`src/rtl/fifo_pkg.sv`:
```
// Shared definitions for the FIFO write-side arbiter.
// Holds the arbiter state encoding and the default sizing parameters.
package fifo_pkg;

    localparam int unsigned N_REQ_DEF     = 4;
    localparam int unsigned DATA_W_DEF    = 8;
    localparam int unsigned MAX_BURST_DEF = 4;

    typedef enum logic {
        IDLE  = 1'b0,
        BURST = 1'b1
    } state_t;

endpackage

```
`src/rtl/fifo_rr_pick.sv`:
```
// Rotating-priority picker: returns the first asserted request at or above
// rr_ptr, wrapping past N_REQ-1 back to 0. Purely combinational.
// Ports:
//   req    [N_REQ-1:0]  request vector
//   rr_ptr [PTR_W-1:0]  index holding highest priority
//   valid               any request asserted
//   idx    [PTR_W-1:0]  chosen requester (0 when none)
module fifo_rr_pick
    import fifo_pkg::*;
#(
    parameter int unsigned N_REQ = N_REQ_DEF
) (
    input  logic [N_REQ-1:0]         req,
    input  logic [$clog2(N_REQ)-1:0] rr_ptr,
    output logic                     valid,
    output logic [$clog2(N_REQ)-1:0] idx
);

    localparam int unsigned PTR_W = $clog2(N_REQ);

    // Walk the candidates in priority order; modulo by subtraction so
    // non-power-of-two N_REQ wraps correctly.
    always_comb begin
        int unsigned c;
        logic        found;
        found = 1'b0;
        idx   = '0;
        c     = 0;
        for (int unsigned k = 0; k < N_REQ; k++) begin
            c = 32'(rr_ptr) + k;
            if (c >= N_REQ) begin
                c = c - N_REQ;
            end
            if (!found && req[PTR_W'(c)]) begin
                idx   = PTR_W'(c);
                found = 1'b1;
            end
        end
        valid = found;
    end

endmodule

```
`src/rtl/fifo_wr_arb.sv`:
```
// Write-side arbiter: grants one of N_REQ requesters ownership of the FIFO
// write port for a burst of up to MAX_BURST words, round-robin between
// grants, and stalls cleanly on w_full.
// Ports:
//   w_clk, w_rst         write clock, async active-low reset
//   req, req_last        per-requester word valid / end-of-packet
//   req_data             packed per-requester data slices
//   w_full               FIFO full flag
//   gnt, owner           registered one-hot owner and its index
//   ack, w_inc, w_data   combinational accept pulse, write strobe, data
module fifo_wr_arb
    import fifo_pkg::*;
#(
    parameter int unsigned N_REQ     = N_REQ_DEF,
    parameter int unsigned DATA_W    = DATA_W_DEF,
    parameter int unsigned MAX_BURST = MAX_BURST_DEF
) (
    input  logic                      w_clk,
    input  logic                      w_rst,
    input  logic [N_REQ-1:0]          req,
    input  logic [N_REQ-1:0]          req_last,
    input  logic [N_REQ*DATA_W-1:0]   req_data,
    input  logic                      w_full,
    output logic [N_REQ-1:0]          gnt,
    output logic [N_REQ-1:0]          ack,
    output logic                      w_inc,
    output logic [DATA_W-1:0]         w_data,
    output logic [$clog2(N_REQ)-1:0]  owner
);

    localparam int unsigned PTR_W = $clog2(N_REQ);
    localparam int unsigned CNT_W = $clog2(MAX_BURST) + 1;

    state_t             state_q,  state_d;
    logic [N_REQ-1:0]   gnt_q,    gnt_d;
    logic [PTR_W-1:0]   owner_q,  owner_d;
    logic [PTR_W-1:0]   rr_ptr_q, rr_ptr_d;
    logic [CNT_W-1:0]   cnt_q,    cnt_d;

    logic               pick_valid;
    logic [PTR_W-1:0]   pick_idx;
    logic               in_burst;
    logic               own_req;
    logic               last_word;

    fifo_rr_pick #(
        .N_REQ (N_REQ)
    ) u_pick (
        .req    (req),
        .rr_ptr (rr_ptr_q),
        .valid  (pick_valid),
        .idx    (pick_idx)
    );

    // Write path: only the owner's request and data are ever observed.
    assign in_burst  = (state_q == BURST);
    assign own_req   = req[owner_q];
    assign last_word = req_last[owner_q] | (cnt_q == CNT_W'(MAX_BURST - 1));
    assign w_inc     = in_burst & own_req & ~w_full;
    assign ack       = gnt_q & {N_REQ{w_inc}};
    assign w_data    = in_burst ? req_data[32'(owner_q) * DATA_W +: DATA_W] : '0;

    assign gnt   = gnt_q;
    assign owner = owner_q;

    // State and ownership registers.
    always_ff @(posedge w_clk or negedge w_rst) begin
        if (!w_rst) begin
            state_q  <= IDLE;
            gnt_q    <= '0;
            owner_q  <= '0;
            rr_ptr_q <= '0;
            cnt_q    <= '0;
        end else begin
            state_q  <= state_d;
            gnt_q    <= gnt_d;
            owner_q  <= owner_d;
            rr_ptr_q <= rr_ptr_d;
            cnt_q    <= cnt_d;
        end
    end

    // Next-state logic. A stalled word (w_full) never advances or releases;
    // a dropped owner request releases without writing.
    always_comb begin
        logic rel;
        state_d  = state_q;
        gnt_d    = gnt_q;
        owner_d  = owner_q;
        rr_ptr_d = rr_ptr_q;
        cnt_d    = cnt_q;
        rel      = 1'b0;

        case (state_q)
            IDLE: begin
                if (pick_valid) begin
                    state_d = BURST;
                    gnt_d   = N_REQ'(1) << pick_idx;
                    owner_d = pick_idx;
                    cnt_d   = '0;
                end
            end
            BURST: begin
                if (!own_req) begin
                    rel = 1'b1;
                end else if (w_inc) begin
                    cnt_d = cnt_q + CNT_W'(1);
                    rel   = last_word;
                end
            end
        endcase

        if (rel) begin
            state_d  = IDLE;
            gnt_d    = '0;
            owner_d  = '0;
            rr_ptr_d = (32'(owner_q) == N_REQ - 1) ? '0 : owner_q + PTR_W'(1);
        end
    end

endmodule

```
`config.mk`:
```
export PLATFORM = ihp-sg13g2
export DESIGN_NAME = fifo_wr_arb
export DESIGN_NICKNAME = d
export VERILOG_FILES = /design/src/rtl/fifo_pkg.sv /design/src/rtl/fifo_rr_pick.sv /design/src/rtl/fifo_wr_arb.sv
export SDC_FILE = /design/constraint.sdc
export NUM_CORES = 1
export LEC_CHECK = 0
export BUFFER_PORTS_ARGS = -buffer_cell sg13g2_buf_2
export CAP_MARGIN = 5
export CELL_PAD_IN_SITES_DETAIL_PLACEMENT = 0
export CELL_PAD_IN_SITES_GLOBAL_PLACEMENT = 1
export CORE_MARGIN = 22
export CORE_UTILIZATION = 35
export DETAILED_ROUTE_END_ITERATION = 7
export GPL_TIMING_DRIVEN = 0
export HOLD_SLACK_MARGIN = 0.1
export PLACE_DENSITY = 0.89
export SYNTH_ARGS = -nofsm -noshare
export SYNTH_HDL_FRONTEND = slang
export SYNTH_SLANG_ARGS = --single-unit
```
`constraint.sdc`:
```
create_clock -name w_clk -period 1.4 [get_ports w_clk]
set_input_delay 0 -clock w_clk [delete_from_list [all_inputs] [get_ports w_clk]]
set_output_delay 0 -clock w_clk [all_outputs]
set_load 0.005 [all_outputs]
```
==> flow_summary_export.csv, run 1 <==
group,metric,value,unit
detailed_routing,wire_per_inst,29.4,µm
sta,setup_viol,0,
final_layout,fillers,303,
detailed_routing,drt_iter0_markers,33,
sta,slew_violations,0,
yosys,synth_top_area_share,32.1,%
worst_setup_path,startpoint_type,"register",
die,die_area,13500,µm²
detailed_routing,drc,0,
yosys,avgSynthCellArea,16.7,µm²
final_layout,finalNetCount,228,
worst_setup_path,required,1.40,ns
sta,fmax,752,MHz
die,ioPinCount,62,
place,dp.cells,178,
sta,clock_skew,0.00178,ns
die,row_count,18,
worst_setup_path,worstReg2RegStart,"owner[1]$_DFFE_PN0P_",
global_route,grt_pass1_vias,1056,
final_layout,finalNonFillerCells,183,
detailed_routing,routed_wl,5.39,mm
yosys,yosysUniqueCellTypes,26,
worst_setup_path,path_max_fanout,8,
clock_tree,cts-htree-levels,1,
sta,max_slew.worst_pin.slew,0.346,ns
clock_tree,cts_resized,0,
place,routabilityCongestion,0.532,
sta,relSlewSlack,86.2,%
final_layout,seqCellArea,588,µm²
final_layout,drive_above_1_share,38.3,%
die,initial_core_util,37.4,%
detailed_routing,dr.pass1.iters,4,
die,die_y,116,µm
detailed_routing,postRouteAntennaNets,0,
sta,fin_crit,1.33,ns
sta,drv_fanout,0,
place,io_buffers,61,
yosys,ys_seq_elements,12,
sta,setup_tns,0,ns
clock_tree,clkLatencyLatePin,0.17,ns
final_layout,antenna_cells,0,
clock_tree,cts.clk_slew.worst_paths,0.04,ns
worst_setup_path,worst_setup_path_end_kind,"output port",
global_route,grt_max_degree,9,
final_layout,multi_input_area,1110,µm²
worst_setup_path,r2r_slack,0.22,ns
sta,hold_ws,0.152,ns
sta,hold_viol_final,0,
final_layout,utilization,51.3,%
yosys,yosys_warnings,1,
global_route,grt_usage,5.30,%
worst_setup_path,crit_type,"reg2out",
pwr,leakage,162,nW
sta,rsz0062_at_grt,"false",
clock_tree,cts_root_buf,"buf_4",
sta,min_period_over_period,95.0,%
yosys,synth_largest_area_cell,"dfrbpq_1",
yosys,ys_seq_area_share,32.1,%
worst_setup_path,r2r_cells,6,
final_layout,areaGrowthSynthToFinish,37.1,%
die,coreArea,4900,µm²
worst_setup_path,worstPathArrival,1.33,ns
pwr,p_per_area,776,nW/µm²
yosys,syn_nets,153,
die,taps,0,
die,die_x,116,µm
worst_setup_path,r2r_end,"rr_ptr_q[0]$_DFFE_PN0P_",
yosys,syn_inst,110,
clock_tree,numCtsBuffers,3,
global_route,antenna_found_initial,0,
clock_tree,clock_sinks,12,
run_status,status,"finished clean",
pwr,ir_drop,0.00482,V
hold_path,hp-class,"in2async",
yosys,syn_area,1830,µm²
detailed_routing,vias_per_cell,5.90,
clock_tree,cts_tree,"built",
global_route,grt_pass1_wl,7.88,mm
detailed_routing,vias,1080,
worst_setup_path,crit_start,"owner[0]$_DFFE_PN0P_",
global_route,grt_overflow,0,
clock_tree,clock_path_buffers,2,
run,cap_violations,0,
yosys,synthTopCellsByArea,"dfrbpq_1, mux4_1, and2_1, nand2_1, mux2_1",
place,dp_hpwl,4.71,mm
layer usage:
layer	GRT usage, %	vias to the layer above	wire length, µm
Metal3	6.04	23	1760
Metal2	16.6	495	3520
Metal5	0	-	0
Metal4	0	0	107
Metal1	-	562	-
how the worst max path moves through the flow:
stage                              end
2_1_floorplan  rr_ptr_q[1]$_DFFE_PN0P_
3_3_place_gp   rr_ptr_q[1]$_DFFE_PN0P_
3_5_place_dp   rr_ptr_q[0]$_DFFE_PN0P_
4_1_cts                      w_data[1]
5_1_grt                      w_data[1]
6_report                     w_data[1]
repair_timing:
action,CTS,global route
hold endpoints to repair,1,0
setup buffers,0,0
hold buffers,2,0
layout make-up:
cell class / count / area share [%]
clock buffer: 3 / 1.73
multi-input combinational: 83 / 44.3
timing repair buffer: 70 / 25.3
buffer: 7 / 3.47
sequential: 12 / 23.4
inverter: 8 / 1.73
registers in the layout (all words and copies together), names as in the netlist:
name and count:
gnt 4, cnt_q 3, owner 2, rr_ptr_q 2, in_burst 1
synthesized netlist by cell type:
| cell type | number |
|---|---|
| a21o_1 | 4 |
| a21oi_1 | 4 |
| a221oi_1 | 1 |
| a22oi_1 | 4 |
| and2_1 | 15 |
| and4_1 | 2 |
| buf_1 | 3 |
| buf_2 | 2 |
| buf_8 | 2 |
| dfrbpq_1 | 12 |
| inv_1 | 8 |
| mux2_1 | 4 |
| mux4_1 | 9 |
| nand2_1 | 12 |
| nand2b_1 | 1 |
| nand3_1 | 4 |
| nand3b_1 | 1 |
| nand4_1 | 3 |
| nor2_1 | 5 |
| nor2b_1 | 1 |
| nor3_2 | 1 |
| nor4_2 | 1 |
| o21ai_1 | 6 |
| or4_1 | 1 |
| xnor2_1 | 1 |
| xor2_1 | 3 |
layout by cell type, fill, tap and decap left out, types with 2 or more instances in the layout:
cell type and instances:
buf_2 63, and2_1 15, nand2_1 12, dfrbpq_1 12, buf_1 10, mux4_1 9, inv_1 8, o21ai_1 6
nor2_1 5, mux2_1 4, a22oi_1 4, a21oi_1 4, nand3_1 4, a21o_1 4, nand4_1 3, xor2_1 3
buf_4 3, buf_8 2, and4_1 2, dlygate4sd3_1 2
power by group:
| group | total (mW) | switching [mW] | internal (mW) |
|---|---|---|---|
| Combinational | 1.07 | 0.454 | 0.617 |
| Clock | 0.147 | 0.0681 | 0.0788 |
| Sequential | 0.731 | 0.0787 | 0.652 |
cell families after synthesis:
| group | count (synthesis) | share of synthesized area (%) |
|---|---|---|
| and+or+nand+nor | 47 | 24.1 |
| AOI/OAI and AO/OA | 19 | 10.9 |
| buffers and inverters | 15 | 7.13 |
| muxes | 13 | 22.7 |
| DFF | 12 | 32.1 |
| xor gates and xnor gates | 4 | 3.17 |
worst max-delay path, cell delays in order (launching register included):
cell and delay, ns:
dfrbpq_1 0.21, buf_8 0.10, buf_2 0.08, buf_1 0.29, mux4_1 0.32, and2_1 0.09, buf_2 0.08
stage by stage:
stage / total power [mW] / area (µm²) / setup WS [ns]
final: 1.95 / 2510 / 0.0696
after global routing: 2.05 / 2510 / 0.00732
after CTS: 1.96 / 2510 / 0.0695
after detailed placement: 1.81 / 2440 / 0.223
after global placement: 1.75 / 2390 / 0.241
after floorplan: 1.43 / 1830 / 0.335
Power figures use the tool's default switching activity.
==> inputs of run 2 (changes only) <==
- ABC_AREA: not set -> 1
- CORE_UTILIZATION: 35 -> 34
==> run 2 against run 1 <==
Worst hold slack worse by 0.013 ns; cell count is 51% higher; design area is 14% higher; worst setup slack better by 0.091 ns; combinational power is 29% higher; flip-flop and latch count stayed put; clock-buffer cell count stayed put; critical endpoint is now w_data[5].
==> flow_summary_export.csv, run 2 <==
group,metric,value,unit
clock_tree,clkLatencyLatePin,0.17,ns
yosys,ys_seq_area_share,27.2,%
yosys,syn_area,2160,µm²
die,coreArea,5990,µm²
worst_setup_path,worst_setup_path_end_kind,"output port",
die,initial_core_util,36.1,%
worst_setup_path,path_max_fanout,8,
final_layout,multi_input_area,1330,µm²
final_layout,areaGrowthSynthToFinish,32.5,%
global_route,grt_max_degree,9,
pwr,finalPower,2.24,mW
run_status,status,"finished clean",
die,die_x,124,µm
detailed_routing,vias_per_cell,5.06,
detailed_routing,drt_iter0_markers,37,
final_layout,largest_register_ff_count,4,
yosys,syn_nets,242,
global_route,grt_pass1_vias,1459,
pwr,leakage,206,nW
yosys,syn_inst,199,
detailed_routing,drc,0,
detailed_routing,wire_per_inst,21.1,µm
global_route,antenna_found_initial,0,
yosys,synth_top_cells_by_count,"nand2_1, inv_1, nand2b_1",
worst_setup_path,required,1.40,ns
sta,setup_viol,0,
clock_tree,cts-htree-levels,1,
worst_setup_path,worst_path_max_delay_cell,"dfrbpq_2",
yosys,yosys_warnings,1,
sta,hold_viol_final,0,
clock_tree,numCtsBuffers,3,
detailed_routing,wl_metal2,3.03,mm
place,io_buffers,61,
global_route,grt_pass1_wl,9.09,mm
worst_setup_path,worstPathArrival,1.24,ns
final_layout,antenna_cells,0,
detailed_routing,metal3_length,2.78,mm
clock_tree,cts.clk_slew.worst_paths,0.04,ns
worst_setup_path,crit_path_cell_trace,"inv_2 > buf_1 > buf_1 > buf_1 > nand3_1 > a21oi_1 > buf_2",
place,dpl_worst_slack,0.0983,ns
place,place_area,2790,µm²
sta,relSlewSlack,91.1,%
place,dp.cells,270,
clock_tree,cts_root_buf,"buf_4",
final_layout,fin_area,2860,µm²
sta,hold_ws,0.139,ns
pwr,ir_drop,0.0129,V
die,taps,0,
sta,rsz0062_at_grt,"false",
detailed_routing,dr.pass1.iters,4,
global_route,grt_usage,5.13,%
final_layout,seqCellArea,591,µm²
worst_setup_path,crit_type,"reg2out",
die,ioPinCount,62,
clock_tree,clock_sinks,12,
sta,max_slew.worst_pin.slew,0.223,ns
sta,fin_ws,0.161,ns
run,cap_violations,0,
place,routabilityCongestion,0.600,
pwr,p_per_area,783,nW/µm²
worst_setup_path,max_stage_delay,0.22,ns
detailed_routing,vias,1396,
final_layout,finalNetCount,321,
sta,fin_crit,1.24,ns
sta,slew_violations,0,
final_layout,finalNonFillerCells,276,
yosys,synth_largest_area_cell,"dfrbpq_1",
clock_tree,clock_path_buffers,2,
yosys,ys_seq_elements,12,
final_layout,layout_commonest_cell,"buf_2",
die,die_area,15300,µm²
sta,clock_skew,0.000435,ns
final_layout,drive_above_1_share,32.2,%
clock_tree,cts_tree,"built",
place,dp_hpwl,5.11,mm
final_layout,utilization,47.8,%
worst_setup_path,startpoint_type,"register",
clock_tree,ctsHoldBuffers,0,
sta,min_period_over_period,88.5,%
die,die_y,124,µm
sta,setup_tns,0,ns
die,row_count,20,
yosys,synthTopCellsByArea,"dfrbpq_1, nand2_1, nand2b_1, a21oi_1, o21ai_1",
sta,fmax,807,MHz
hold_path,hp-class,"in2async",
final_layout,fillers,405,
yosys,synth_top_area_share,27.2,%
yosys,yosysUniqueCellTypes,21,
worst_setup_path,path_common_cell,"buf_1",
detailed_routing,routed_wl,5.83,mm
yosys,synth_ff_type,"dfrbpq_1",
yosys,yosysMostFrequentCell,"nand2_1",
yosys,avgSynthCellArea,10.9,µm²
detailed_routing,dr_wl_metal4,17,µm
final_layout,mostFrequentLayoutCells,"buf_2, nand2_1, inv_1",
sta,drv_fanout,0,
detailed_routing,postRouteAntennaNets,0,
global_route,grt_overflow,0,
-- run 2: cell count changes after synthesis, moves of 11 or more --
cell,previous run,this run
and2_1,15,0
a21oi_1,4,17
o21ai_1,6,17
nand2b_1,1,20
inv_1,8,22
nand2_1,12,47
-- run 2: timing repair --
action,4_1_cts,5_1_grt
setup endpoints to repair,0,22
setup buffers,0,3
gates resized for setup,0,5
-- run 2: final timing paths --
path,cells after the start,startpoint,endpoint,slack (ns)
max in group asynchronous,2,w_rst,owner[0]$_DFFE_PN0P_,1.13
worst min-delay path,2,w_rst,gnt[2]$_DFFE_PN0P_,0.14
worst max-delay path,7,owner[1]$_DFFE_PN0P_,w_data[5],0.16
worst max register to register,11,rr_ptr_q[0]$_DFFE_PN0P_,gnt[1]$_DFFE_PN0P_,0.17
worst min register to register,2,gnt[2]$_DFFE_PN0P_,gnt[2]$_DFFE_PN0P_,0.31
min in group w_clk,6,w_full,cnt_q[0]$_DFFE_PN0P_,0.14
-- run 2: report_power, final --
part           internal (mW)  switching (mW)  total [mW]
sequential             0.648          0.0767       0.725
combinational          0.593           0.782        1.38
clock                 0.0787          0.0642       0.143
-- run 2: worst max-delay path, delay by kind of cell, from the launching register on --
kind	cells	cell delay [ns]
buffers and inverters	5	0.61
flip-flops	1	0.22
AO/OA/AOI/OAI	1	0.10
AND/OR/NAND/NOR	1	0.13
-- run 2: kinds of logic (layout without fill, tap and decap cells) --
kind of cell	Yosys count	in the layout	share of synthesized area [%]
AND/OR/NAND/NOR	114	114	44.5
AO/OA/AOI/OAI	35	35	14.8
buffers and inverters	35	112	11.4
flip-flops	12	12	27.2
XOR/XNOR	3	3	2.01
-- run 2: final cells by class --
class / count / share of cell area, %
clock buffers: 3 / 1.52
plain buffers: 6 / 2.66
repair buffers: 74 / 22.7
inverters: 29 / 5.95
multi-input cells: 152 / 46.5
flip-flops and latches: 12 / 20.6
-- run 2: metal layers --
| metal | up-vias | GRT usage [%] | part of all wire [%] |
|---|---|---|---|
| Metal1 | 789 | - | - |
| Metal2 | 601 | 12.3 | 52 |
| Metal3 | 6 | 8.63 | 48 |
| Metal4 | 0 | 0 | 0.29 |
| Metal5 | - | 0 | 0 |
==> inputs of run 3 (changes only) <==
- CORE_MARGIN: 22 -> not set
- CORE_UTILIZATION: 34 -> 35
- CTS_BUF_LIST: not set -> sg13g2_buf_2
- PLACE_DENSITY: 0.89 -> 0.91
==> run 3 against run 2 <==
Power shrank 1.6%; combinational power is essentially flat; register-to-register slack lost 0.02 ns; sequential power is essentially flat; design area is the same; clock power shrank 26%; critical endpoint is now gnt[2]$_DFFE_PN0P_; largest power group unchanged.
==> flow_summary_export.csv, run 3 (same netlist as run 2, synthesis figures left out) <==
group,metric,value,unit
run_status,status,"finished clean",
clock_tree,clkLatencyLatePin,0.16,ns
detailed_routing,vias,1389,
worst_setup_path,worstPathArrival,1.31,ns
die,coreArea,5910,µm²
die,die_x,114,µm
hold_path,hp-class,"in2async",
clock_tree,ctsHoldBuffers,0,
worst_setup_path,required,1.45,ns
detailed_routing,wl_metal2,2.72,mm
sta,clock_skew,0.000761,ns
clock_tree,cts.clk_slew.worst_paths,0.06,ns
sta,relSlewSlack,91.5,%
detailed_routing,dr.pass1.iters,4,
worst_setup_path,path_buf_inv,6,
pwr,leakage,200,nW
place,routabilityCongestion,0.454,
place,dpl_worst_slack,0.0991,ns
detailed_routing,routed_wl,5.35,mm
final_layout,areaGrowthSynthToFinish,32.5,%
global_route,grt_usage,5.64,%
detailed_routing,dr_wl_metal4,42,µm
die,die_area,12900,µm²
sta,min_period_over_period,89.6,%
global_route,grt_max_degree,9,
pwr,power.share.combinational,62.3,%
clock_tree,clock_sinks,12,
pwr,p_seq_share,32.9,%
sta,rsz0062_at_grt,"false",
pwr,clockPowerShare,4.8,%
die,taps,0,
final_layout,antenna_cells,0,
die,row_count,20,
die,ioPinCount,62,
worst_setup_path,crit_type,"reg2reg",
final_layout,largest_register_ff_count,4,
clock_tree,clock_path_buffers,2,
detailed_routing,drt_iter0_markers,64,
worst_setup_path,max_stage_delay,0.23,ns
global_route,grt_pass1_wl,8.47,mm
worst_setup_path,path_max_fanout,8,
clock_tree,cts_tree,"built",
global_route,grt_pass1_vias,1463,
sta,fin_ws,0.146,ns
detailed_routing,drc,0,
clock_tree,numCtsBuffers,3,
detailed_routing,postRouteAntennaNets,0,
sta,hold_viol_final,0,
pwr,p_per_area,770,nW/µm²
final_layout,fillers,397,
pwr,switchingPower,0.913,mW
pwr,ir_drop,0.0359,V
global_route,grt_overflow,0,
detailed_routing,vias_per_cell,5.03,
final_layout,mostFrequentLayoutCells,"buf_2, nand2_1, inv_1",
sta,max_slew.worst_pin.slew,0.214,ns
die,die_y,114,µm
worst_setup_path,crit_path_cell_trace,"buf_8 > buf_2 > nand2_1 > o21ai_1 > buf_2 > nor2_2 > nand2_1 > inv_2 > nor2_2 > inv_2 > nand2_2 > inv_2 > nand2_1 > nand2_1",
run,cap_violations,0,
worst_setup_path,path_common_cell,"nand2_1",
detailed_routing,metal3_length,2.58,mm
pwr,p_int,1.29,mW
worst_setup_path,worst_setup_path_end_kind,"register",
sta,fmax,797,MHz
global_route,antenna_found_initial,0,
clock_tree,cts_root_buf,"buf_2",
worst_setup_path,crit_family,"buffers and inverters",
sta,setup_tns,0,ns
sta,fin_crit,1.25,ns
detailed_routing,wire_per_inst,19.4,µm
clock_tree,cts-htree-levels,1,
final_layout,drive_above_1_share,33.7,%
pwr,swShare,41.4,%
sta,setup_viol,0,
die,initial_core_util,36.6,%
place,dp_hpwl,4.63,mm
final_layout,finalNetCount,321,
worst_setup_path,worst_path_max_delay_cell,"dfrbpq_1",
sta,drv_fanout,0,
worst_setup_path,startpoint_type,"register",
final_layout,layout_commonest_cell,"buf_2",
detailed_routing,top_layer,"Metal4",
sta,slew_violations,0,
place,io_buffers,61,
-- run 3: routing by layer --
metal,track usage [%],up-vias
Metal1,-,788
Metal5,0,-
Metal4,0,0
Metal2,13.8,585
Metal3,9.28,16
-- run 3: worst paths after layout --
kind / endpoint / cells after the start / startpoint / slack (ns)
min: gnt[1]$_DFFE_PN0P_ / 2 / w_rst / 0.14
max: gnt[2]$_DFFE_PN0P_ / 14 / rr_ptr_q[0]$_DFFE_PN0P_ / 0.15
max reg2reg: gnt[2]$_DFFE_PN0P_ / 14 / rr_ptr_q[0]$_DFFE_PN0P_ / 0.15
min reg2reg: cnt_q[1]$_DFFE_PN0P_ / 2 / cnt_q[1]$_DFFE_PN0P_ / 0.31
max in group asynchronous: cnt_q[0]$_DFFE_PN0P_ / 2 / w_rst / 1.13
min in group w_clk: rr_ptr_q[0]$_DFFE_PN0P_ / 6 / w_full / 0.19
-- run 3: worst reg2reg max path, stage delays in order, from the launching register on --
cell and delay, ns:
dfrbpq_1 0.23, buf_8 0.09, buf_2 0.12, nand2_1 0.07, o21ai_1 0.05, buf_2 0.11, nor2_2 0.04, nand2_1 0.06
inv_2 0.04, nor2_2 0.09, inv_2 0.06, nand2_2 0.05, inv_2 0.05, nand2_1 0.04, nand2_1 0.05
-- run 3: per-stage QoR --
stage               utilization (%)  area (µm²)  total power [mW]  hold slack (ns)  cells
floorplan                         -        2160              1.63           0.0970    199
global placement               45.9        2720              2.01            0.247    260
detailed placement             47.1        2790              2.07            0.249    270
CTS                            47.6        2820              2.18            0.137    273
global route                   48.4        2860              2.43            0.142    276
finish                         48.4        2860              2.21            0.136    276
-- run 3: power groups by stage --
stage          sequential [mW]  combinational [mW]  clock, mW
2_1_floorplan            0.713               0.917          0
3_3_place_gp             0.730                1.28          0
3_5_place_dp             0.733                1.34          0
4_1_cts                  0.722                1.34      0.112
5_1_grt                  0.737                1.57      0.125
6_report                 0.726                1.38      0.106
-- run 3: what timing repair did --
action	in CTS	in global routing
setup endpoints to repair	0	20
resized for setup	0	9
setup buffers	0	3
-- run 3: final cells by class --
type | instances | area [µm²] | area share [%]
multi-input combinational | 152 | 1340 | 46.7
inverter | 29 | 171 | 5.95
buffer | 6 | 76.2 | 2.66
sequential | 12 | 591 | 20.6
timing repair buffer | 74 | 660 | 23.1
clock buffer | 3 | 27.2 | 0.950
